This design was run with a modified .lib file in place of the original IHP SG13G2 PDK's. Gate delays, capacitances and power were changed (see the excerpt below), so these are not the results of the original IHP SG13G2. The PDK's .lef, .gds and wire RC files are unchanged.

==> src/rtl/uart_pkg.sv <==
// Shared types and constants for the UART receive path: FSM state encoding,
// frame width and a helper to derive the bit period from clock and baud rate.
package uart_pkg;

    localparam int unsigned UART_DATA_BITS = 8;

    typedef enum logic [2:0] {
        IDLE,
        START,
        DATA,
        STOP,
        BREAK
    } uart_rx_state_t;

    // Rounded to the nearest whole clock so e.g. 50 MHz / 115200 gives 434.
    function automatic int unsigned uart_clks_per_bit(input int unsigned clock_hz,
                                                      input int unsigned baud);
        return (clock_hz + baud / 2) / baud;
    endfunction

endpackage

==> src/rtl/uart_rx_if.sv <==
// Valid/ready byte port between the UART receiver (master) and the core
// logic that consumes received bytes (slave).
interface uart_rx_if;
    import uart_pkg::*;

    logic [UART_DATA_BITS-1:0] rx_data;
    logic                      rx_valid;
    logic                      rx_ready;

    modport master (
        output rx_data,
        output rx_valid,
        input  rx_ready
    );

    modport slave (
        input  rx_data,
        input  rx_valid,
        output rx_ready
    );

endinterface

==> src/rtl/uart_rx_bit_sync.sv <==
// Two-flop synchroniser for a single asynchronous input; the reset value lets
// the output start at the pin's idle level.
module bit_sync #(
    parameter logic RESET_VAL = 1'b1
) (
    input  logic clock,
    input  logic reset,
    input  logic d,
    output logic q
);

    logic [1:0] sync_q;
    logic [1:0] sync_d;

    always_comb begin
        sync_d = {sync_q[0], d};
    end

    always_ff @(posedge clock or posedge reset) begin
        if (reset) begin
            sync_q <= {2{RESET_VAL}};
        end else begin
            sync_q <= sync_d;
        end
    end

    assign q = sync_q[1];

endmodule

==> src/rtl/uart_rx.sv <==
// 8N1 UART receiver: mid-bit sampling of the synchronised line, byte handed
// out on a valid/ready port with single-cycle framing-error and overrun pulses.
module uart_rx
    import uart_pkg::*;
#(
    parameter int unsigned CLKS_PER_BIT = uart_clks_per_bit(50_000_000, 115_200)
) (
    input  logic        clock,
    input  logic        reset,
    input  logic        io_rx,
    uart_rx_if.master   rx,
    output logic        frame_error,
    output logic        overrun,
    output logic        busy
);

    localparam int unsigned CNT_W = $clog2(CLKS_PER_BIT);
    localparam logic [CNT_W-1:0] CNT_HALF = CNT_W'(CLKS_PER_BIT / 2 - 1);
    localparam logic [CNT_W-1:0] CNT_FULL = CNT_W'(CLKS_PER_BIT - 1);
    localparam logic [2:0]       LAST_IDX = 3'(UART_DATA_BITS - 1);

    logic rxs;

    uart_rx_state_t            state_q, state_d;
    logic [CNT_W-1:0]          cnt_q, cnt_d;
    logic [2:0]                idx_q, idx_d;
    logic [UART_DATA_BITS-1:0] shift_q, shift_d;
    logic [UART_DATA_BITS-1:0] data_q, data_d;
    logic                      valid_q, valid_d;
    logic                      fe_q, fe_d;
    logic                      ovr_q, ovr_d;
    logic                      byte_done;
    logic                      stop_low;

    bit_sync #(
        .RESET_VAL (1'b1)
    ) u_sync (
        .clock (clock),
        .reset (reset),
        .d     (io_rx),
        .q     (rxs)
    );

    always_ff @(posedge clock or posedge reset) begin
        if (reset) begin
            state_q <= IDLE;
            cnt_q   <= '0;
            idx_q   <= '0;
            shift_q <= '0;
            data_q  <= '0;
            valid_q <= 1'b0;
            fe_q    <= 1'b0;
            ovr_q   <= 1'b0;
        end else begin
            state_q <= state_d;
            cnt_q   <= cnt_d;
            idx_q   <= idx_d;
            shift_q <= shift_d;
            data_q  <= data_d;
            valid_q <= valid_d;
            fe_q    <= fe_d;
            ovr_q   <= ovr_d;
        end
    end

    // The counter always counts down to zero; each state acts only on expiry.
    always_comb begin
        state_d   = state_q;
        cnt_d     = cnt_q;
        idx_d     = idx_q;
        shift_d   = shift_q;
        byte_done = 1'b0;
        stop_low  = 1'b0;
        case (state_q)
            IDLE: begin
                if (!rxs) begin
                    cnt_d   = CNT_HALF;
                    state_d = START;
                end
            end
            START: begin
                if (cnt_q != '0) begin
                    cnt_d = cnt_q - CNT_W'(1);
                end else if (rxs) begin
                    state_d = IDLE;
                end else begin
                    cnt_d   = CNT_FULL;
                    idx_d   = '0;
                    state_d = DATA;
                end
            end
            DATA: begin
                if (cnt_q != '0) begin
                    cnt_d = cnt_q - CNT_W'(1);
                end else begin
                    shift_d[idx_q] = rxs;
                    cnt_d          = CNT_FULL;
                    if (idx_q == LAST_IDX) begin
                        state_d = STOP;
                    end else begin
                        idx_d = idx_q + 3'd1;
                    end
                end
            end
            STOP: begin
                if (cnt_q != '0) begin
                    cnt_d = cnt_q - CNT_W'(1);
                end else if (rxs) begin
                    byte_done = 1'b1;
                    state_d   = IDLE;
                end else begin
                    stop_low = 1'b1;
                    state_d  = BREAK;
                end
            end
            BREAK: begin
                if (rxs) begin
                    state_d = IDLE;
                end
            end
            default: begin
                state_d = IDLE;
            end
        endcase
    end

    // A completing byte wins over a consume in the same cycle, so valid stays set.
    always_comb begin
        data_d  = data_q;
        valid_d = valid_q;
        fe_d    = stop_low;
        ovr_d   = 1'b0;
        if (byte_done) begin
            data_d  = shift_q;
            valid_d = 1'b1;
            ovr_d   = valid_q & ~rx.rx_ready;
        end else if (valid_q && rx.rx_ready) begin
            valid_d = 1'b0;
        end
    end

    assign rx.rx_data  = data_q;
    assign rx.rx_valid = valid_q;
    assign frame_error = fe_q;
    assign overrun     = ovr_q;
    assign busy        = (state_q != IDLE);

endmodule
==> src/flat_wrapper.sv <==
// flat-port wrapper written by rule: the top's interface ports become plain ports
module uart_rx_flat import uart_pkg::*;
#(
    parameter int unsigned CLKS_PER_BIT = uart_clks_per_bit(50_000_000, 115_200)
)
  (clock, reset, io_rx, frame_error, overrun, busy, rx_rx_data, rx_rx_valid, rx_rx_ready);
  uart_rx_if rx_i ();
  input  logic clock;
  input  logic reset;
  input  logic io_rx;
  output logic frame_error;
  output logic overrun;
  output logic busy;
  output wire logic [$bits(rx_i.rx_data)-1:0] rx_rx_data;
  output wire logic [$bits(rx_i.rx_valid)-1:0] rx_rx_valid;
  input wire logic [$bits(rx_i.rx_ready)-1:0] rx_rx_ready;
  assign rx_rx_data = rx_i.rx_data;
  assign rx_rx_valid = rx_i.rx_valid;
  assign rx_i.rx_ready = rx_rx_ready;
  uart_rx #(.CLKS_PER_BIT(CLKS_PER_BIT)) u_core (.clock(clock), .reset(reset), .io_rx(io_rx), .rx(rx_i), .frame_error(frame_error), .overrun(overrun), .busy(busy));
endmodule
==> config.mk <==
export PLATFORM = ihp-sg13g2
export DESIGN_NAME = uart_rx_flat
export DESIGN_NICKNAME = d
export VERILOG_FILES = /design/src/rtl/uart_pkg.sv /design/src/rtl/uart_rx_if.sv /design/src/rtl/uart_rx_bit_sync.sv /design/src/rtl/uart_rx.sv /design/src/flat_wrapper.sv
export SDC_FILE = /design/constraint.sdc
export NUM_CORES = 1
export LEC_CHECK = 0
export BUFFER_PORTS_ARGS = -buffer_cell sg13g2_buf_2
export CORE_MARGIN = 25
export CORE_UTILIZATION = 50
export CTS_CLUSTER_DIAMETER = 120
export DETAILED_ROUTE_END_ITERATION = 8
export LIB_FILES = /design/modified/sg13g2_stdcell_typ_1p20V_25C.lib
export PLACE_DENSITY = 0.81
export SKIP_CTS_REPAIR_TIMING = 1
export SYNTH_ARGS = -nofsm -noshare
export SYNTH_HDL_FRONTEND = slang
export SYNTH_SLANG_ARGS = --single-unit
==> constraint.sdc <==
create_clock -name clock -period 1.6 [get_ports clock]
set_input_delay 0.24 -clock clock [delete_from_list [all_inputs] [get_ports clock]]
set_output_delay 0.24 -clock clock [all_outputs]
set_load 0.03 [all_outputs]
==> ihp-sg13g2_excerpts/config.mk <==
# From ihp-sg13g2/config.mk (excerpt)
# The design's config.mk overrides what is set with ?=.
export DONT_USE_CELLS += \
sg13g2_lgcp_1 \
sg13g2_sighold \
sg13g2_slgcp_1 \
sg13g2_dfrbp_2
export CORE_MARGIN ?= 17.5
export PLACE_DENSITY ?= 0.65
export MIN_ROUTING_LAYER    ?= Metal2
export MAX_ROUTING_LAYER    ?= Metal5
==> ihp-sg13g2_excerpts/tech.lef <==
# From ihp-sg13g2/lef/sg13g2_tech.lef (excerpt)
LAYER Metal1
  TYPE ROUTING ;
  DIRECTION HORIZONTAL ;
  PITCH 0.42 ;
  WIDTH 0.16 ;
END Metal1
LAYER Metal2
  TYPE ROUTING ;
  DIRECTION VERTICAL ;
  PITCH 0.48 ;
  WIDTH 0.20 ;
END Metal2
LAYER Metal3
  TYPE ROUTING ;
  DIRECTION HORIZONTAL ;
  PITCH 0.42 ;
  WIDTH 0.20 ;
END Metal3
LAYER Metal4
  TYPE ROUTING ;
  DIRECTION VERTICAL ;
  PITCH 0.48 ;
  WIDTH 0.20 ;
END Metal4
LAYER Metal5
  TYPE ROUTING ;
  DIRECTION HORIZONTAL ;
  PITCH 0.42 ;
  WIDTH 0.20 ;
END Metal5
# From ihp-sg13g2/lef/sg13g2_stdcell.lef (excerpt)
SITE CoreSite
  CLASS CORE ;
  SIZE 0.48 BY 3.78 ;
END CoreSite
==> ihp-sg13g2_excerpts/setRC.tcl <==
# From ihp-sg13g2/setRC.tcl (excerpt)
# Resistance in kohm and capacitance in pF, per um of wire. Final timing uses extracted values instead.
set_layer_rc -layer Metal2 -resistance 2.53519E-03 -capacitance 1.69121E-04
set_layer_rc -layer Metal3 -resistance 1.54329E-03 -capacitance 1.82832E-04
set_layer_rc -layer Metal4 -resistance 6.31424E-04 -capacitance 1.66454E-04
set_layer_rc -layer Metal5 -resistance 6.84051E-04 -capacitance 8.57431E-05
set_wire_rc -signal -resistance 2.07259E-03 -capacitance 1.73072E-04
set_wire_rc -clock -resistance 2.48603E-03 -capacitance 1.44812E-04
==> ihp-sg13g2_excerpts/modified/cells.lib <==
/* modified .lib: these are not the original PDK's values */
/* Excerpt of the modified library that the flow read. It holds, for a selection of cell families,
   the type with the most total area after synthesis of run 1. It also covers part of the worst
   setup path after synthesis of run 1. Delay tables are given for some arcs of that path, cut to
   the rows and columns near its slews and loads. Of an arc's conditions, only those that set its
   delay on the path are kept. The other tables are samples, cut to their first index points. Other
   cells, attributes and tables are omitted. */
/* /design/modified/sg13g2_stdcell_typ_1p20V_25C.lib (modified) */
library (sg13g2_stdcell_typ_1p20V_25C) {
  delay_model : table_lookup;
  capacitive_load_unit (1,pf);
  leakage_power_unit : "1pW";
  time_unit : "1ns";
  voltage_unit : "1V";
  input_threshold_pct_fall : 50;
  input_threshold_pct_rise : 50;
  nom_voltage : 1.2;
  output_threshold_pct_fall : 50;
  output_threshold_pct_rise : 50;
  slew_lower_threshold_pct_fall : 20;
  slew_lower_threshold_pct_rise : 20;
  slew_upper_threshold_pct_fall : 80;
  slew_upper_threshold_pct_rise : 80;
  power_lut_template (POWER_7x7ds1) {
    variable_1 : input_transition_time;
    variable_2 : total_output_net_capacitance;
  }
  lu_table_template (TIMING_DELAY_7x7ds1) {
    variable_1 : input_net_transition;
    variable_2 : total_output_net_capacitance;
  }
  power_lut_template (passive_POWER_7x1ds1) {
    variable_1 : input_transition_time;
  }
  cell (sg13g2_a21o_1) {
    area : 12.7008;
    cell_leakage_power : 158.296;
    pin (X) {
      direction : "output";
      function : "((A1*A2)+B1)";
      max_capacitance : 0.3;
    }
    pin (A1) {
      direction : "input";
      capacitance : 0.00353285;
    }
    pin (A2) {
      direction : "input";
      capacitance : 0.00364954;
    }
    pin (B1) {
      direction : "input";
      capacitance : 0.00342112;
    }
  }
  cell (sg13g2_a221oi_1) {
    area : 14.5152;
    pin (Y) {
      direction : "output";
      function : "!((A1*A2)+(B1*B2)+C1)";
      max_capacitance : 0.3;
      timing () {
        related_pin : "B2";
        timing_sense : negative_unate;
        timing_type : combinational;
        when : "(A1 * !A2 * B1 * !C1)";
        cell_rise (TIMING_DELAY_7x7ds1) {
          index_1 ("0.0966, 0.174");
          index_2 ("0.001, 0.0234, 0.039");
          values ( \
            "0.200312, 0.496257, 0.698509", \
            "0.231509, 0.535581, 0.738078" \
          );
        }
      }
    }
    pin (A1) {
      direction : "input";
      capacitance : 0.00385652;
    }
    pin (A2) {
      direction : "input";
      capacitance : 0.00390321;
    }
    pin (B1) {
      direction : "input";
      capacitance : 0.00380189;
    }
    pin (B2) {
      direction : "input";
      capacitance : 0.00392677;
    }
    pin (C1) {
      direction : "input";
      capacitance : 0.00371267;
    }
  }
  cell (sg13g2_and2_1) {
    area : 9.072;
    cell_leakage_power : 181.645;
    pin (X) {
      direction : "output";
      function : "(A*B)";
      max_capacitance : 0.3;
    }
    pin (A) {
      direction : "input";
      capacitance : 0.00302565;
    }
    pin (B) {
      direction : "input";
      capacitance : 0.00301798;
    }
  }
  cell (sg13g2_and3_1) {
    area : 12.7008;
    pin (X) {
      direction : "output";
      function : "(A*B*C)";
      max_capacitance : 0.3;
      timing () {
        related_pin : "C";
        timing_sense : positive_unate;
        timing_type : combinational;
        cell_rise (TIMING_DELAY_7x7ds1) {
          index_1 ("0.174, 0.3294, 0.6408");
          index_2 ("0.001, 0.0234");
          values ( \
            "0.224585, 0.338465", \
            "0.271186, 0.389457", \
            "0.338368, 0.465872" \
          );
        }
      }
    }
    pin (A) {
      direction : "input";
      capacitance : 0.00301751;
    }
    pin (B) {
      direction : "input";
      capacitance : 0.00299215;
    }
    pin (C) {
      direction : "input";
      capacitance : 0.00300175;
    }
  }
  cell (sg13g2_buf_8) {
    area : 23.5872;
    cell_leakage_power : 782.74;
    pin (X) {
      direction : "output";
      function : "A";
      max_capacitance : 2.4;
      timing () {
        related_pin : "A";
        timing_sense : positive_unate;
        timing_type : combinational;
        cell_rise (TIMING_DELAY_7x7ds1) {
          index_1 ("0.0186, 0.0966, 0.174");
          index_2 ("0.001, 0.1872, 0.312");
          values ( \
            "0.0743076, 0.171186, 0.229529", \
            "0.124592, 0.223034, 0.281179", \
            "0.157307, 0.25836, 0.31638" \
          );
        }
      }
    }
    pin (A) {
      direction : "input";
      capacitance : 0.00856578;
    }
  }
  cell (sg13g2_dfrbpq_1) {
    area : 48.9888;
    cell_leakage_power : 566.673;
    pin (Q) {
      direction : "output";
      function : "IQ";
      max_capacitance : 0.3;
      timing () {
        related_pin : "CLK";
        timing_sense : non_unate;
        timing_type : rising_edge;
        cell_fall (TIMING_DELAY_7x7ds1) {
          index_1 ("0.0186, 0.0966");
          index_2 ("0.001, 0.0234, 0.039");
          values ( \
            "0.120342, 0.163112, 0.19011", \
            "0.149677, 0.192545, 0.21965" \
          );
        }
      }
    }
    pin (CLK) {
      direction : "input";
      capacitance : 0.00288047;
      internal_power () {
        rise_power (passive_POWER_7x1ds1) {
          index_1 ("0.0186, 0.0966, 0.174");
          values ( \
            "0.0176749, 0.0170568, 0.017099" \
          );
        }
      }
    }
    pin (D) {
      direction : "input";
      capacitance : 0.0014764;
    }
    pin (RESET_B) {
      direction : "input";
      capacitance : 0.00529013;
    }
    ff (IQ,IQN) {
      clear : "RESET_B'";
      clocked_on : "CLK";
      next_state : "D";
    }
  }
  cell (sg13g2_inv_1) {
    area : 5.4432;
    cell_leakage_power : 72.4537;
    pin (Y) {
      direction : "output";
      function : "!(A)";
      max_capacitance : 0.3;
      timing () {
        related_pin : "A";
        timing_sense : negative_unate;
        timing_type : combinational;
        cell_rise (TIMING_DELAY_7x7ds1) {
          index_1 ("0.0186, 0.0966, 0.174");
          index_2 ("0.001, 0.0234");
          values ( \
            "0.0263228, 0.108668", \
            "0.0509868, 0.163045", \
            "0.0633079, 0.206118" \
          );
        }
      }
    }
    pin (A) {
      direction : "input";
      capacitance : 0.00306817;
    }
  }
  cell (sg13g2_mux2_1) {
    area : 18.144;
    cell_leakage_power : 416.313;
    pin (X) {
      direction : "output";
      function : "(!S*A0)+(S*A1)";
      max_capacitance : 0.3;
      timing () {
        related_pin : "A0";
        timing_sense : positive_unate;
        timing_type : combinational;
        cell_rise (TIMING_DELAY_7x7ds1) {
          index_1 ("0.0186, 0.0966, 0.174");
          index_2 ("0.001, 0.0234, 0.039");
          values ( \
            "0.1112, 0.2106, 0.27308", \
            "0.161187, 0.261055, 0.32367", \
            "0.195202, 0.296327, 0.359144" \
          );
        }
      }
      internal_power () {
        related_pin : "S";
        rise_power (POWER_7x7ds1) {
          index_1 ("0.0186, 0.0966, 0.174");
          index_2 ("0.001, 0.0234, 0.039");
          values ( \
            "0.0123444, 0.012862, 0.0128994", \
            "0.0122202, 0.0127116, 0.012791", \
            "0.0121778, 0.0125728, 0.0126566" \
          );
        }
      }
    }
    pin (A0) {
      direction : "input";
      capacitance : 0.00283616;
    }
    pin (A1) {
      direction : "input";
      capacitance : 0.0029423;
    }
    pin (S) {
      direction : "input";
      capacitance : 0.00515132;
    }
  }
  cell (sg13g2_nand3_1) {
    area : 9.072;
    cell_leakage_power : 90.6722;
    pin (Y) {
      direction : "output";
      function : "!(A*B*C)";
      max_capacitance : 0.3;
      internal_power () {
        related_pin : "C";
        rise_power (POWER_7x7ds1) {
          index_1 ("0.0186, 0.0966");
          index_2 ("0.001, 0.0234, 0.039");
          values ( \
            "0.00384181, 0.00386128, 0.00379657", \
            "0.003495, 0.00368699, 0.00367752" \
          );
        }
      }
    }
    pin (A) {
      direction : "input";
      capacitance : 0.00336933;
    }
    pin (B) {
      direction : "input";
      capacitance : 0.0035211;
    }
    pin (C) {
      direction : "input";
      capacitance : 0.00348563;
    }
  }
  cell (sg13g2_nand4_1) {
    area : 10.8864;
    pin (Y) {
      direction : "output";
      function : "!(A*B*C*D)";
      max_capacitance : 0.3;
      timing () {
        related_pin : "C";
        timing_sense : negative_unate;
        timing_type : combinational;
        cell_fall (TIMING_DELAY_7x7ds1) {
          index_1 ("0.0186, 0.0966");
          index_2 ("0.001, 0.0234");
          values ( \
            "0.113241, 0.367673", \
            "0.149921, 0.410556" \
          );
        }
      }
    }
    pin (A) {
      direction : "input";
      capacitance : 0.00335911;
    }
    pin (B) {
      direction : "input";
      capacitance : 0.0035221;
    }
    pin (C) {
      direction : "input";
      capacitance : 0.00354401;
    }
    pin (D) {
      direction : "input";
      capacitance : 0.00350923;
    }
  }
  cell (sg13g2_nor2_1) {
    area : 7.2576;
    cell_leakage_power : 101.167;
    pin (Y) {
      direction : "output";
      function : "!(A+B)";
      max_capacitance : 0.3;
    }
    pin (A) {
      direction : "input";
      capacitance : 0.00380085;
    }
    pin (B) {
      direction : "input";
      capacitance : 0.00364882;
    }
  }
  cell (sg13g2_nor4_2) {
    area : 21.7728;
    pin (Y) {
      direction : "output";
      function : "!(A+B+C+D)";
      max_capacitance : 0.6;
      timing () {
        related_pin : "A";
        timing_sense : negative_unate;
        timing_type : combinational;
        cell_rise (TIMING_DELAY_7x7ds1) {
          index_1 ("0.0186, 0.0966");
          index_2 ("0.001, 0.0468");
          values ( \
            "0.132333, 0.459476", \
            "0.162625, 0.490423" \
          );
        }
      }
    }
    pin (A) {
      direction : "input";
      capacitance : 0.0071986;
    }
    pin (B) {
      direction : "input";
      capacitance : 0.00714645;
    }
    pin (C) {
      direction : "input";
      capacitance : 0.00709007;
    }
    pin (D) {
      direction : "input";
      capacitance : 0.00691746;
    }
  }
  cell (sg13g2_o21ai_1) {
    area : 9.072;
    cell_leakage_power : 233.018;
    pin (Y) {
      direction : "output";
      function : "!((A1+A2)*B1)";
      max_capacitance : 0.3;
      timing () {
        related_pin : "A1";
        timing_sense : negative_unate;
        timing_type : combinational;
        cell_rise (TIMING_DELAY_7x7ds1) {
          index_1 ("0.0186, 0.0966");
          index_2 ("0.001, 0.0234, 0.039");
          values ( \
            "0.0949149, 0.31755, 0.469997", \
            "0.135395, 0.363565, 0.516414" \
          );
        }
      }
    }
    pin (A1) {
      direction : "input";
      capacitance : 0.0030344;
    }
    pin (A2) {
      direction : "input";
      capacitance : 0.00300654;
    }
    pin (B1) {
      direction : "input";
      capacitance : 0.00288867;
    }
  }
  cell (sg13g2_or2_1) {
    area : 9.072;
    cell_leakage_power : 227.492;
    pin (X) {
      direction : "output";
      function : "(A+B)";
      max_capacitance : 0.3;
      timing () {
        related_pin : "A";
        timing_sense : positive_unate;
        timing_type : combinational;
        cell_rise (TIMING_DELAY_7x7ds1) {
          index_1 ("0.0186, 0.0966, 0.174");
          index_2 ("0.001, 0.0234");
          values ( \
            "0.069331, 0.150479", \
            "0.115042, 0.196834", \
            "0.144521, 0.227383" \
          );
        }
      }
    }
    pin (A) {
      direction : "input";
      capacitance : 0.00274031;
    }
    pin (B) {
      direction : "input";
      capacitance : 0.0025498;
    }
  }
}
# results with the modified .lib
After elaboration in Yosys (flattened, before gate mapping)
Cells that the tools add are included.
{"block": "word_totals", "elab_cells": 75, "regBits": 36}
{"block": "op_classes", "magnitude_cmp": 2, "n_addsub": 2, "n_reduce_logical": 12, "mux": 32, "bitwise": 3, "n_eq_ne": 15}
{"operator": "2-to-1 mux 9 bit", "count": 5}
{"operator": "one-hot mux 9 bit (4 select lines)", "count": 1}
{"operator": "2-to-1 mux 3 bit", "count": 11}
{"operator": "one-hot mux 3 bit (5 select lines)", "count": 1}
{"operator": "inequality test 2 bit, second input constant", "count": 7}
{"operator": "2-to-1 mux 1 bit", "count": 10}
{"operator": "nonzero test 9 bit", "count": 1}
{"operator": "subtractor 9 x 1 -> 9 bit, second input constant", "count": 1}
{"operator": "bitwise mux 8 bit", "count": 1}
{"operator": "== test 3 x 2 -> 1 bit, second input constant", "count": 2}
{"operator": "== test 3 bit, second input constant", "count": 2}
{"operator": "one-hot mux 3 bit (2 select lines)", "count": 1}
{"operator": "AND reduction 6 bit", "count": 1}
{"operator": "AND reduction 5 bit", "count": 1}
{"operator": "< comparator 3 x 4 -> 1 bit, second input constant", "count": 1}
{"operator": "inequality test 2 x 1 -> 1 bit, second input constant", "count": 2}
{"operator": "AND reduction 4 bit", "count": 1}
{"operator": "nonzero test 2 bit", "count": 2}
{"operator": "nonzero test 4 bit", "count": 1}
{"operator": "adder 3 x 1 -> 3 bit, second input constant", "count": 1}
{"operator": "demux 1 bit (select 3 bit)", "count": 1}
{"operator": "== test 3 x 1 -> 1 bit, second input constant", "count": 1}
{"operator": "greater-or-equal comparator 3 x 1 -> 1 bit, second input constant", "count": 1}
{"operator": "logical NOT 3 bit", "count": 1}
{"operator": "other kinds (7)", "count": 9}

Longest topological paths before layout
Gate-level depths: netlist of run 1.
{"block": "depth", "depth_word": 5, "ltp_mapped": 6, "mapped_depth_nobuf": 4}

Hierarchy
A second synthesis of run 1 with hierarchy kept.
{"block": "unflattened", "cells_unflattened": 162, "hier_area_um2": 3129.7}
{"module": "uart_rx", "cells_per_inst": 157, "instances": 1, "seq_area_each_um2": 1665.6, "area_per_inst_um2": 3010.0}
{"module": "bit_sync", "cells_per_inst": 5, "instances": 1, "seq_area_each_um2": 98.0, "area_per_inst_um2": 119.8}

Worst setup path after synthesis of run 1
No wires, ideal clock.
{"block": "synth_path", "path_kind": "flip-flop to flip-flop", "from": "register u_core.cnt_q[4]", "to": "register u_core.state_q[0]", "setup_time_ns": 0.121, "slack_ns": 0.205, "period_less_slack_ns": 1.395, "t_arrival_ns": 1.274, "stages_incl_launch_ff": 7, "cell_sequence": "dfrbpq_1 nor4_2 and3_1 buf_8 buf_8 nand4_1 a221oi_1"}
{"block": "synth_between", "elab_chain_len": 3, "elab_cells_between_ends": 5, "classes_between": "3 x eq/ne; 2 x reduce/logical"}
{"item": "start, declared", "line_no": "uart_rx.sv:25", "rtl": "logic [CNT_W-1:0] cnt_q, cnt_d;"}
{"item": "start signal, assigned", "line_no": "uart_rx.sv:56", "rtl": "cnt_q <= cnt_d;"}
{"item": "nonzero test 9 bit *", "line_no": "uart_rx.sv:82, uart_rx.sv:93, uart_rx.sv:106"}
{"item": "inequality test 2 bit (no source line)"}
{"item": "AND reduction 6 bit (no source line) *"}
{"item": "end signal, assigned", "line_no": "uart_rx.sv:55", "rtl": "state_q <= state_d;"}
{"item": "end, declared", "line_no": "uart_rx.sv:24", "rtl": "uart_rx_state_t state_q, state_d;"}
Every way passes the cells marked *; elsewhere a longest branch is shown, timed or not.
A chain may end at the register's enable or synchronous reset.

Final worst setup path of run 1
{"block": "layout_path", "from": "register u_core.cnt_q[4]", "to": "register u_core.shift_q[5]"}
{"block": "layout_between", "elab_chain_len": 3}
{"item": "nonzero test 9 bit", "line_no": "uart_rx.sv:93", "rtl": "if (cnt_q != '0) begin"}
{"item": "NOT 1 bit (no source line)"}
{"item": "AND reduction 2 bit (no source line)"}
{"item": "end signal, assigned", "line_no": "uart_rx.sv:58", "rtl": "shift_q <= shift_d;"}
{"item": "end, declared", "line_no": "uart_rx.sv:27", "rtl": "logic [UART_DATA_BITS-1:0] shift_q, shift_d;"}
No other way between the ends.

Use of the excerpt's cells after synthesis of run 1
{"lib_cell": "dfrbpq_1", "count": 36, "total_area_um2": 1763.6}
{"lib_cell": "mux2_1", "count": 18, "total_area_um2": 326.6}
{"lib_cell": "nand3_1", "count": 14, "total_area_um2": 127.0}
{"lib_cell": "o21ai_1", "count": 14, "total_area_um2": 127.0}
{"lib_cell": "a21o_1", "count": 6, "total_area_um2": 76.2}
{"lib_cell": "nand4_1", "count": 6, "total_area_um2": 65.3}
{"lib_cell": "nor2_1", "count": 9, "total_area_um2": 65.3}
{"lib_cell": "a221oi_1", "count": 4, "total_area_um2": 58.1}
{"lib_cell": "inv_1", "count": 10, "total_area_um2": 54.4}
{"lib_cell": "buf_8", "count": 2, "total_area_um2": 47.2}
{"lib_cell": "and2_1", "count": 4, "total_area_um2": 36.3}
{"lib_cell": "or2_1", "count": 4, "total_area_um2": 36.3}
{"lib_cell": "and3_1", "count": 2, "total_area_um2": 25.4}
{"lib_cell": "nor4_2", "count": 1, "total_area_um2": 21.8}
{"lib_cell": "types not in the excerpt (13)", "count": 41, "total_area_um2": 399.1}
{"lib_cell": "total", "count": 171, "total_area_um2": 3229.6}

Worst setup path after synthesis of run 1, arc by arc
No wires, ideal clock.
{"block": "synth_path_start", "path_kind": "flip-flop to flip-flop", "launch_clk_at_ns": 0.0000}
{"lib_cell": "dfrbpq_1", "arc": "CLK to Q", "edges": "rise to fall", "in_slew_ns": 0.0000, "load_cap_pF": 0.0200, "arc_delay_ns": 0.1496}
{"lib_cell": "nor4_2", "arc": "A to Y", "edges": "fall to rise", "in_slew_ns": 0.0538, "load_cap_pF": 0.0140, "arc_delay_ns": 0.2386}
{"lib_cell": "and3_1", "arc": "C to X", "edges": "rise to rise", "in_slew_ns": 0.2132, "load_cap_pF": 0.0087, "arc_delay_ns": 0.2759}
{"lib_cell": "buf_8", "arc": "A to X", "edges": "rise to rise", "in_slew_ns": 0.0846, "load_cap_pF": 0.0222, "arc_delay_ns": 0.1281}
{"lib_cell": "buf_8", "arc": "A to X", "edges": "rise to rise", "in_slew_ns": 0.0367, "load_cap_pF": 0.0362, "arc_delay_ns": 0.1043}
{"lib_cell": "nand4_1", "arc": "C to Y", "edges": "rise to fall", "in_slew_ns": 0.0427, "load_cap_pF": 0.0038, "arc_delay_ns": 0.1571}
{"lib_cell": "a221oi_1", "arc": "B2 to Y", "edges": "fall to rise", "in_slew_ns": 0.1300, "load_cap_pF": 0.0015, "arc_delay_ns": 0.2200}
{"block": "synth_capture", "t_arrival_ns": 1.2736, "required_time_ns": 1.4791, "slack_ns": 0.2054}

# results with the modified .lib
==> summary.md, run 1 <==
| Metric | Value |
|---|---|
| Outcome | finished, final reports clean |
| Hold Crit Class | input port to register |
| Hold_sp | io_rx |
| RSZ-0062 raised after global routing | no |
| Diode count | 0 |
| Mapped Nets | 175 |
| # DRC | 0 |
| TAP cells | 0 |
| Vias | 1,371 |
| Most frequent cell after synthesis | dfrbpq_1 |
| Max incr delay on CP | 310 ps |
| R2R cell count | 5 |
| Vias in the first global route | 1,412 |
| Synth Warn # | 1 |
| Post-Syn Area | 0.003230 mm² |
| Metal4 wire len | 258 µm |
| Worst slew pin tran | 423.9 ps |
| CP max-delay cell | and3_2 |
| Hold EP | u_core.u_sync.sync_q[0] |
| Dominant cells by area after synthesis | dfrbpq_1 55%, mux2_1 10%, nand3_1 3.9% |
| Initial antenna violation count | 0 |
| Max-slew violations | 0 |
| H-tree levels | 3 |
| Initial drt markers | 131 |
| Clock Sinks | 36 |
| Root Buffer Master | buf_4 |
| Syn_area_per_cell | 18.89 µm² |
| Tot GR Track Use | 4.432% |
| Critical path capture point type | register |
| Synth-to-Final Area Change | 12.42% |
| Kind of critical path | register to register |
| Flops & latches, synth | 36 |
| GPL Wtd Cong | 0.5122 |
| Drt total wl | 5137 µm |
| Cells along the critical path | nor4_2, and3_2, buf_2, nand4_1, mux2_1 |
| Die X | 130.4 µm |
| Startpoint types | register |
| Post-synth top area share | 54.61% |
| Final worst slack | 125.1 ps |
| Drt first pass iters | 4 |
| Row count | 20 |
| Worst-case clock buffer depth | 2 |
| Clock slew at the register clock pins of the worst setup and hold paths | 50 ps |
| Pins over their fanout limit | 0 |
| FF-to-FF Start | u_core.cnt_q[4] |
| Clock latency on the worst-skew pair | 310 ps |
| Number of CTS-inserted buffers | 9 |
| Critical Path RT | 1820 ps |
| Final setup fails | 0 |
| DP Wirelength | 3917 µm |
| Normalized max-slew margin | 83.10% |
| Setup Total Neg Slack | 0 ps |
| Wire length on Metal2 | 2698 µm |
| Starting Density | 53.61% |
| Hold Path Depth | 2 |
| Fmax | 0.6780 GHz |
| Metal3 wire length | 2180 µm |
| Dominant synthesized flop cell | dfrbpq_1 |
| Critical Path AT | 1690 ps |
| Final core occ | 60.27% |
| Register area share after synthesis | 54.61% |
| Ports | 16 |
| TritonCTS clock tree | built |
| Routed len/inst | 23.56 µm |
| Setup slack at placement | 36.18 ps |
| CP max FO | 8 |
| Vias per inst | 6.289 |
| Total Nets Final | 220 |
| VDD IR-drop max | 5164 µV |
| Synth cell count leaders | 36 x dfrbpq_1, 18 x mux2_1, 14 x nand3_1, 14 x o21ai_1, 10 x inv_1 |
| Tmin final | 1475 ps |
| Final Hold Viols | 0 |
| Core ar. | 0.006024 mm² |
| Leak | 0.1899 µW |
| Flop-to-flop setup slack | 130 ps |
| Port buffer count | 15 |
| Share of cells above drive strength 1 | 16.51% |
| Global-route wire length before repair | 8640 µm |
| RR Endpoint | u_core.shift_q[5] |
| MaxCap Viol Count | 0 |
| Fin crit share | 92.18% |
| PwrDens | 836.5 mW/mm² |
| Chip Height | 130.4 µm |
| Worst Clk Skew | 7.009 ps |
| Gr ovfl total | 0 |
| Library cells used by synthesis | 27 |
| Largest net degree at the start of global routing | 9 |
| Syn Inst Count | 171 |
| Synth area leader | dfrbpq_1 |
| Die area | 0.01700 mm² |
| Post-DRT Antenna Nets | 0 |
==> power by group <==
part | total (µW) | internal [µW] | switching [µW]
registers | 2270 | 2180 | 83.1
logic | 372 | 203 | 170
clock network | 397 | 192 | 205
==> flip-flops by register name, indices dropped and copies added, names as in the netlist <==
| name | flops |
|---|---|
| u_core.idx_q | 3 |
| u_core.shift_q | 8 |
| u_core.overrun | 1 |
| u_core.cnt_q | 9 |
| u_core.frame_error | 1 |
| u_core.rx.rx_valid | 1 |
| u_core.rx.rx_data | 8 |
| u_core.state_q | 3 |
| u_core.u_sync.sync_q | 2 |
==> cell families after synthesis <==
kind of cell | share of synthesized area (%)
AO/OA/AOI/OAI | 9.830
multiplexers | 10.11
buffers and inverters | 5.393
AND/OR/NAND/NOR | 20.06
flip-flops | 54.61
==> routing by layer <==
metal / share of wire [%] / global-route usage (%) / up-vias
Metal1: - / - / 734
Metal3: 42 / 6.529 / 41
Metal2: 53 / 11.61 / 596
Metal5: 0 / 0 / -
Metal4: 5.0 / 0.1844 / 0
==> worst max-delay path: cells and delay by family, from the launching register on <==
family / cells / cell delay, ps
simple gates: 3 / 740
mux: 1 / 260
buf+inv: 1 / 200
flops: 1 / 180
==> worst max path at each step <==
| stage | startpoint | endpoint | slack, ps | cells after the start |
|---|---|---|---|---|
| finish | u_core.cnt_q[4] | u_core.shift_q[5] | 130 | 5 |
| global route | u_core.cnt_q[0] | u_core.idx_q[1] | 2 | 5 |
| CTS | u_core.cnt_q[4] | u_core.shift_q[5] | 10 | 5 |
| detailed placement | u_core.cnt_q[4] | u_core.shift_q[5] | 40 | 5 |
| global placement | u_core.cnt_q[4] | u_core.shift_q[5] | 100 | 5 |
| floorplan | u_core.cnt_q[4] | u_core.state_q[0] | 210 | 6 |
==> metrics by stage <==
| stage | cells | hold WS (ps) | total power [µW] | cell area (µm²) |
|---|---|---|---|---|
| floorplan | 171 | 142.5 | 2584 | 3230 |
| finish | 218 | 48.74 | 3037 | 3631 |
| global route | 218 | 21.15 | 3136 | 3631 |
| detailed placement | 201 | 144.6 | 2665 | 3442 |
| global placement | 201 | 142.8 | 2652 | 3442 |
| CTS | 214 | 36.21 | 3048 | 3594 |
==> cell usage in the layout, fill, tap and decap left out, drive strengths merged, types with 6 or more instances in the layout <==
| cell | n |
|---|---|
| buf | 51 |
| dfrbpq | 36 |
| mux2 | 18 |
| inv | 15 |
| nand3 | 14 |
| o21ai | 14 |
| nor2 | 9 |
| nor3 | 7 |
| nand4 | 6 |
| nand2 | 6 |
| a21o | 6 |
==> cell type report <==
class	instances	area (µm²)
fillers	310	2393
flip-flops and latches	36	1764
multi-input cells	116	1292
repair buffers	42	361.1
clock buffers	9	130.6
inverters	11	61.69
clock inverters	4	21.77
Power figures use the tool's default switching activity.
==> run 2: changes to the inputs <==
--- a/config.mk
+++ b/config.mk
@@ -5,6 +5,7 @@
 export SDC_FILE = /design/constraint.sdc
 export NUM_CORES = 1
 export LEC_CHECK = 0
+export ABC_AREA = 1
 export BUFFER_PORTS_ARGS = -buffer_cell sg13g2_buf_2
 export CORE_MARGIN = 25
 export CORE_UTILIZATION = 50
# results with the modified .lib
==> run 2 against run 1 <==
  * The flow now finishes with violations (negative setup slack)
  * Wire length up 1.6%
  * Core utilization up 4.8 points
  * Area after synthesis down 0.90%
  * Synthesized cell count up 23%
  * Hold slack worse by 0.61 ps
  * Largest cell class unchanged
  * Highest routed layer unchanged
==> summary.md, run 2 <==
| Metric | Value |
|---|---|
| Global-route wire length before repair | 8186 µm |
| PwrDens | 886.6 mW/mm² |
| Fmax | 0.5742 GHz |
| Library cells used by synthesis | 18 |
| RR Endpoint | u_core.shift_q[7] |
| Syn Inst Count | 210 |
| Port buffer count | 15 |
| Chip Height | 130.0 µm |
| Post-DRT Antenna Nets | 0 |
| Largest Register | u_core.cnt_q |
| Tot GR Track Use | 4.235% |
| RSZ-0062 raised after global routing | yes |
| Hold_sp | io_rx |
| Final Hold Viols | 0 |
| Flop-to-flop setup slack | -140 ps |
| Row count | 20 |
| Startpoint types | register |
| Post-Syn Area | 0.003201 mm² |
| R2R cell count | 10 |
| VDD IR-drop max | 4686 µV |
| Outcome | complete, but fails checks |
| Worst Clk Skew | 9.153 ps |
| Final setup fails | 26 |
| Vias in the first global route | 1,440 |
| Fin crit share | 108.8% |
| H-tree levels | 3 |
| TAP cells | 0 |
| Final core occ | 65.03% |
| Hold EP | u_core.u_sync.sync_q[0] |
| Pins over their fanout limit | 0 |
| Number of CTS-inserted buffers | 9 |
| # DRC | 0 |
| Power Total | 3452 µW |
| Setup slack at placement | -98.07 ps |
| FF-to-FF Start | u_core.cnt_q[0] |
| Commonest non-fill, non-tap cell in the layout | dfrbpq_1 |
| Core ar. | 0.005988 mm² |
| Tmin final | 1741 ps |
| MaxCap Viol Count | 0 |
| Dominant cells by area after synthesis | dfrbpq_1 55%, nor2_1 8.2%, nand2_1 7.7% |
| Starting Density | 53.45% |
| GPL Wtd Cong | 0.4595 |
| Max incr delay on CP | 220 ps |
| Kind of critical path | register to register |
| Cell family with most CP delay | simple AND/OR/NAND/NOR gates |
| CP Launch Point | u_core.cnt_q[0] |
| Critical Path RT | 1810 ps |
| Clock Sinks | 36 |
| Diode count | 0 |
| Hold Path Depth | 2 |
| Critical Path AT | 1950 ps |
| Share of cells above drive strength 1 | 25.37% |
| CP max-delay cell | buf_4 |
| Worst-case clock buffer depth | 2 |
| Routed len/inst | 19.18 µm |
| Gr ovfl total | 0 |
| TritonCTS clock tree | built |
| CP max FO | 6 |
| Cells along the critical path | buf_1, nor3_2, nand3_1, nor3_2, buf_2, nand4_1, buf_4, nor2_2, nand2_2, o21ai_1 |
| Synth area leader | dfrbpq_1 |
| Largest net degree at the start of global routing | 9 |
| Crit path buffers/inverters | 3 |
| Synth-to-Final Area Change | 21.66% |
| Fill count | 293 |
| Normalized max-slew margin | 86.59% |
| Mapped Nets | 214 |
| Most frequent cells in the layout | 33 x dfrbpq_1, 32 x inv_1, 32 x nor2_1 |
| Synth cell count leaders | 36 x dfrbpq_1, 36 x nor2_1, 34 x nand2_1 |
| Final worst slack | -141.5 ps |
| Flops & latches, synth | 36 |
| Drt total wl | 5218 µm |
| Syn_area_per_cell | 15.24 µm² |
| Clock latency on the worst-skew pair | 320 ps |
| Drt first pass iters | 4 |
| Vias | 1,507 |
| Synth Warn # | 1 |
| Dominant synthesized flop cell | dfrbpq_1 |
| Leak | 0.1728 µW |
| Vias per inst | 5.540 |
| DP Wirelength | 3684 µm |
| Root Buffer Master | buf_4 |
| Initial antenna violation count | 0 |
| Die X | 130.0 µm |
| Max FFs per register | 9 |
| Post-synth top area share | 55.10% |
| Cell mode on critical path | nor3_2 |
| Critical path capture point type | register |
| Clock slew at the register clock pins of the worst setup and hold paths | 60 ps |
| Total Nets Final | 271 |
| Initial drt markers | 98 |
| Ports | 16 |
| Die area | 0.01690 mm² |
| Worst slew pin tran | 336.3 ps |
| Max-slew violations | 0 |
| Hold Crit Class | input port to register |
| Register area share after synthesis | 55.10% |
| Failing checks | negative setup slack |
==> run 2: cell types whose count changed after synthesis, sizes merged, moves of 6 or more <==
cell,previous run,this run
nor3,7,17
o21ai,14,27
inv,11,31
a21o,6,0
mux2,18,0
nand2,6,34
nor2,9,38
nand3,14,7
xnor2,0,6
==> run 2: report_power, final <==
part	internal (µW)	switching, µW
sequential	2240	77.5
clock	211	217
combinational	317	389
total	2770	683
==> run 2: worst reg2reg max path, stage by stage, from the launching register on <==
cell and delay, ps:
dfrbpq_2 160, buf_1 110, nor3_2 150, nand3_1 200
nor3_2 160, buf_2 170, nand4_1 210, buf_4 220
nor2_2 110, nand2_2 90, o21ai_1 60
==> run 2: per-layer routing <==
| metal | share of wire, % | global-route usage [%] | wire length (µm) |
|---|---|---|---|
| Metal5 | 0 | 0 | 0 |
| Metal2 | 52 | 10.37 | 2715 |
| Metal3 | 44 | 6.941 | 2319 |
| Metal4 | 3.5 | 0 | 184 |
==> run 2: final cells by class <==
class,count,area (µm²),area share (%)
flip-flops and latches,36,1769,45.43
repair buffers,49,453.6,11.65
clock buffers,12,152.4,3.914
multi-input cells,140,1323,33.97
clock inverters,4,21.77,0.5592
inverters,31,174.2,4.473
==> run 2: how the worst max path moves through the flow <==
stage                                       to  cells after the start
after floorplan                u_core.cnt_q[6]                      9
after CTS                 u_core.rx.rx_data[5]                     10
after detailed placement  u_core.rx.rx_data[5]                     10
after global placement       u_core.shift_q[6]                      9
final                        u_core.shift_q[7]                     10
after global routing         u_core.shift_q[7]                     10
==> run 2: kinds of logic after synthesis <==
group           count (synthesis)  synth area share [%]
simple gates                  105                 26.98
xor+xnor                        6                 2.721
buf+inv                        34                 6.973
compound gates                 29                 8.220
flops                          36                 55.10
==> run 2: metrics by stage <==
step,cell area (µm²),std cells,hold WS (ps),setup TNS (ps)
final,3894,272,48.13,-1493
after global routing,3894,272,19.80,-6255
after CTS,3658,261,37.36,-1153
after detailed placement,3484,245,147.4,-904.1
after global placement,3484,245,146.0,-249.4
after floorplan,3206,210,142.5,-1299
==> run 3: changes to the inputs <==
--- a/config.mk
+++ b/config.mk
@@ -11,9 +11,11 @@
 export CORE_UTILIZATION = 50
 export CTS_CLUSTER_DIAMETER = 120
 export DETAILED_ROUTE_END_ITERATION = 8
+export GPL_ROUTABILITY_DRIVEN = 0
 export LIB_FILES = /design/modified/sg13g2_stdcell_typ_1p20V_25C.lib
-export PLACE_DENSITY = 0.81
+export PLACE_DENSITY = 0.78
 export SKIP_CTS_REPAIR_TIMING = 1
 export SYNTH_ARGS = -nofsm -noshare
 export SYNTH_HDL_FRONTEND = slang
 export SYNTH_SLANG_ARGS = --single-unit
+export TNS_END_PERCENT = 20
# results with the modified .lib
==> run 3 against run 2 <==
  * The flow still finishes with violations (negative setup slack)
  * Hold slack gained 2.6 ps
  * Critical path type unchanged
  * Flip-flop and latch count is the same
  * Via count shrank 2.1%
  * Clock power shrank 1%
  * Critical path depth shrank 1
  * Non-clock buffer count shrank 2
  * First-iteration DRC count grew 1.0%
  * Largest cell class unchanged
  * Setup slack gained 56 ps
  * Wire length is essentially flat
  * Critical endpoint is now u_core.rx.rx_data[2]
  * Core utilization shrank 0.94 points
  * Final cell count shrank 0.74%
==> summary.md, run 3 (synthesis gave the netlist of run 2 again) <==
| Metric | Value |
|---|---|
| Core ar. | 0.005988 mm² |
| Setup slack at placement | -50.54 ps |
| Hold EP | u_core.u_sync.sync_q[0] |
| Most frequent cells in the layout | 34 x inv_1, 34 x dfrbpq_1, 32 x nor2_1 |
| Fin crit share | 105.3% |
| Vias in the first global route | 1,444 |
| Tot GR Track Use | 4.194% |
| PwrDens | 897.8 mW/mm² |
| Post-DRT Antenna Nets | 0 |
| RSZ-0062 raised after global routing | yes |
| Share of cells above drive strength 1 | 20.37% |
| RR Endpoint | u_core.rx.rx_data[2] |
| TAP cells | 0 |
| Fill count | 297 |
| Outcome | complete, but fails checks |
| Critical Path AT | 1890 ps |
| Clock latency on the worst-skew pair | 310 ps |
| Starting Density | 53.45% |
| Hold Crit Class | input port to register |
| Die area | 0.01690 mm² |
| Vias per inst | 5.463 |
| H-tree levels | 3 |
| Final worst slack | -85.29 ps |
| Clock slew at the register clock pins of the worst setup and hold paths | 60 ps |
| Fmax | 0.5934 GHz |
| Largest Register | u_core.cnt_q |
| Largest net degree at the start of global routing | 9 |
| Global-route wire length before repair | 8172 µm |
| Hold_sp | io_rx |
| Failing checks | negative setup slack |
| Initial antenna violation count | 0 |
| Drt first pass iters | 4 |
| DP Wirelength | 3751 µm |
| Kind of critical path | register to register |
| Die X | 130.0 µm |
| VDD IR-drop max | 7488 µV |
| Critical Path RT | 1800 ps |
| CP max FO | 4 |
| Drt total wl | 5215 µm |
| Pins over their fanout limit | 0 |
| FF-to-FF Start | u_core.cnt_q[2] |
| Routed len/inst | 19.31 µm |
| Total Nets Final | 269 |
| Max FFs per register | 9 |
| Diode count | 0 |
| Synth-to-Final Area Change | 19.90% |
| Number of CTS-inserted buffers | 9 |
| Worst Clk Skew | 6.970 ps |
| Setup Total Neg Slack | -929.2 ps |
| Hold Path Depth | 2 |
| Final core occ | 64.09% |
| Flop-to-flop setup slack | -90 ps |
| Final setup fails | 22 |
| Ports | 16 |
| Clock Sinks | 36 |
| Final Hold Viols | 0 |
| Leak | 0.1730 µW |
| Row count | 20 |
| Critical path capture point type | register |
| Vias | 1,475 |
| Port buffer count | 15 |
| Startpoint types | register |
| R2R cell count | 9 |
| MaxCap Viol Count | 0 |
| Initial drt markers | 99 |
| Root Buffer Master | buf_4 |
| Worst slew pin tran | 322.9 ps |
| TritonCTS clock tree | built |
| Worst-case clock buffer depth | 2 |
| Max-slew violations | 0 |
| # DRC | 0 |
| Gr ovfl total | 0 |
| Normalized max-slew margin | 87.12% |
| Tmin final | 1685 ps |
| Chip Height | 130.0 µm |
-- run 3: area by class of cell --
cell class	count	area, µm²	share of cell area, %
flip-flops and latches	36	1767	46.05
multi-input cells	140	1272	33.14
repair buffers	47	453.6	11.82
inverters	31	170.6	4.444
clock buffers	12	152.4	3.972
clock inverters	4	21.77	0.5674
-- run 3: worst max-delay path by stage --
| stage | startpoint | end |
|---|---|---|
| detailed placement | u_core.cnt_q[1] | u_core.shift_q[5] |
| global route | u_core.cnt_q[1] | u_core.cnt_q[8] |
| global placement | u_core.cnt_q[0] | u_core.shift_q[2] |
| finish | u_core.cnt_q[2] | u_core.rx.rx_data[2] |
| floorplan | u_core.cnt_q[0] | u_core.cnt_q[6] |
| CTS | u_core.cnt_q[1] | u_core.rx.rx_data[4] |
-- run 3: power breakdown --
part / switching (µW) / internal (µW)
registers: 82.0 / 2240
logic: 392 / 310
clock network: 211 / 211
-- run 3: per-stage QoR --
step | hold slack (ps) | cells | instance area [µm²] | total power, µW
2_1_floorplan | 142.5 | 210 | 3206 | 2833
3_3_place_gp | 144.8 | 248 | 3489 | 2965
3_5_place_dp | 146.1 | 248 | 3489 | 2984
4_1_cts | 38.76 | 264 | 3663 | 3393
5_1_grt | 20.30 | 270 | 3837 | 3582
6_report | 50.75 | 270 | 3837 | 3445
-- run 3: metal layers --
| layer | wire (µm) | track usage [%] |
|---|---|---|
| Metal2 | 2834 | 10.03 |
| Metal5 | 0 | 0 |
| Metal4 | 87 | 0 |
| Metal3 | 2293 | 7.064 |
-- run 3: critical path, cell delays in order (launching register included) --
cell and delay, ps:
dfrbpq_1 160, inv_1 80, nand3_1 210, nor3_2 190
nand3_1 220, nor2_1 160, nand3_1 140, buf_4 170
buf_2 140, o21ai_1 120
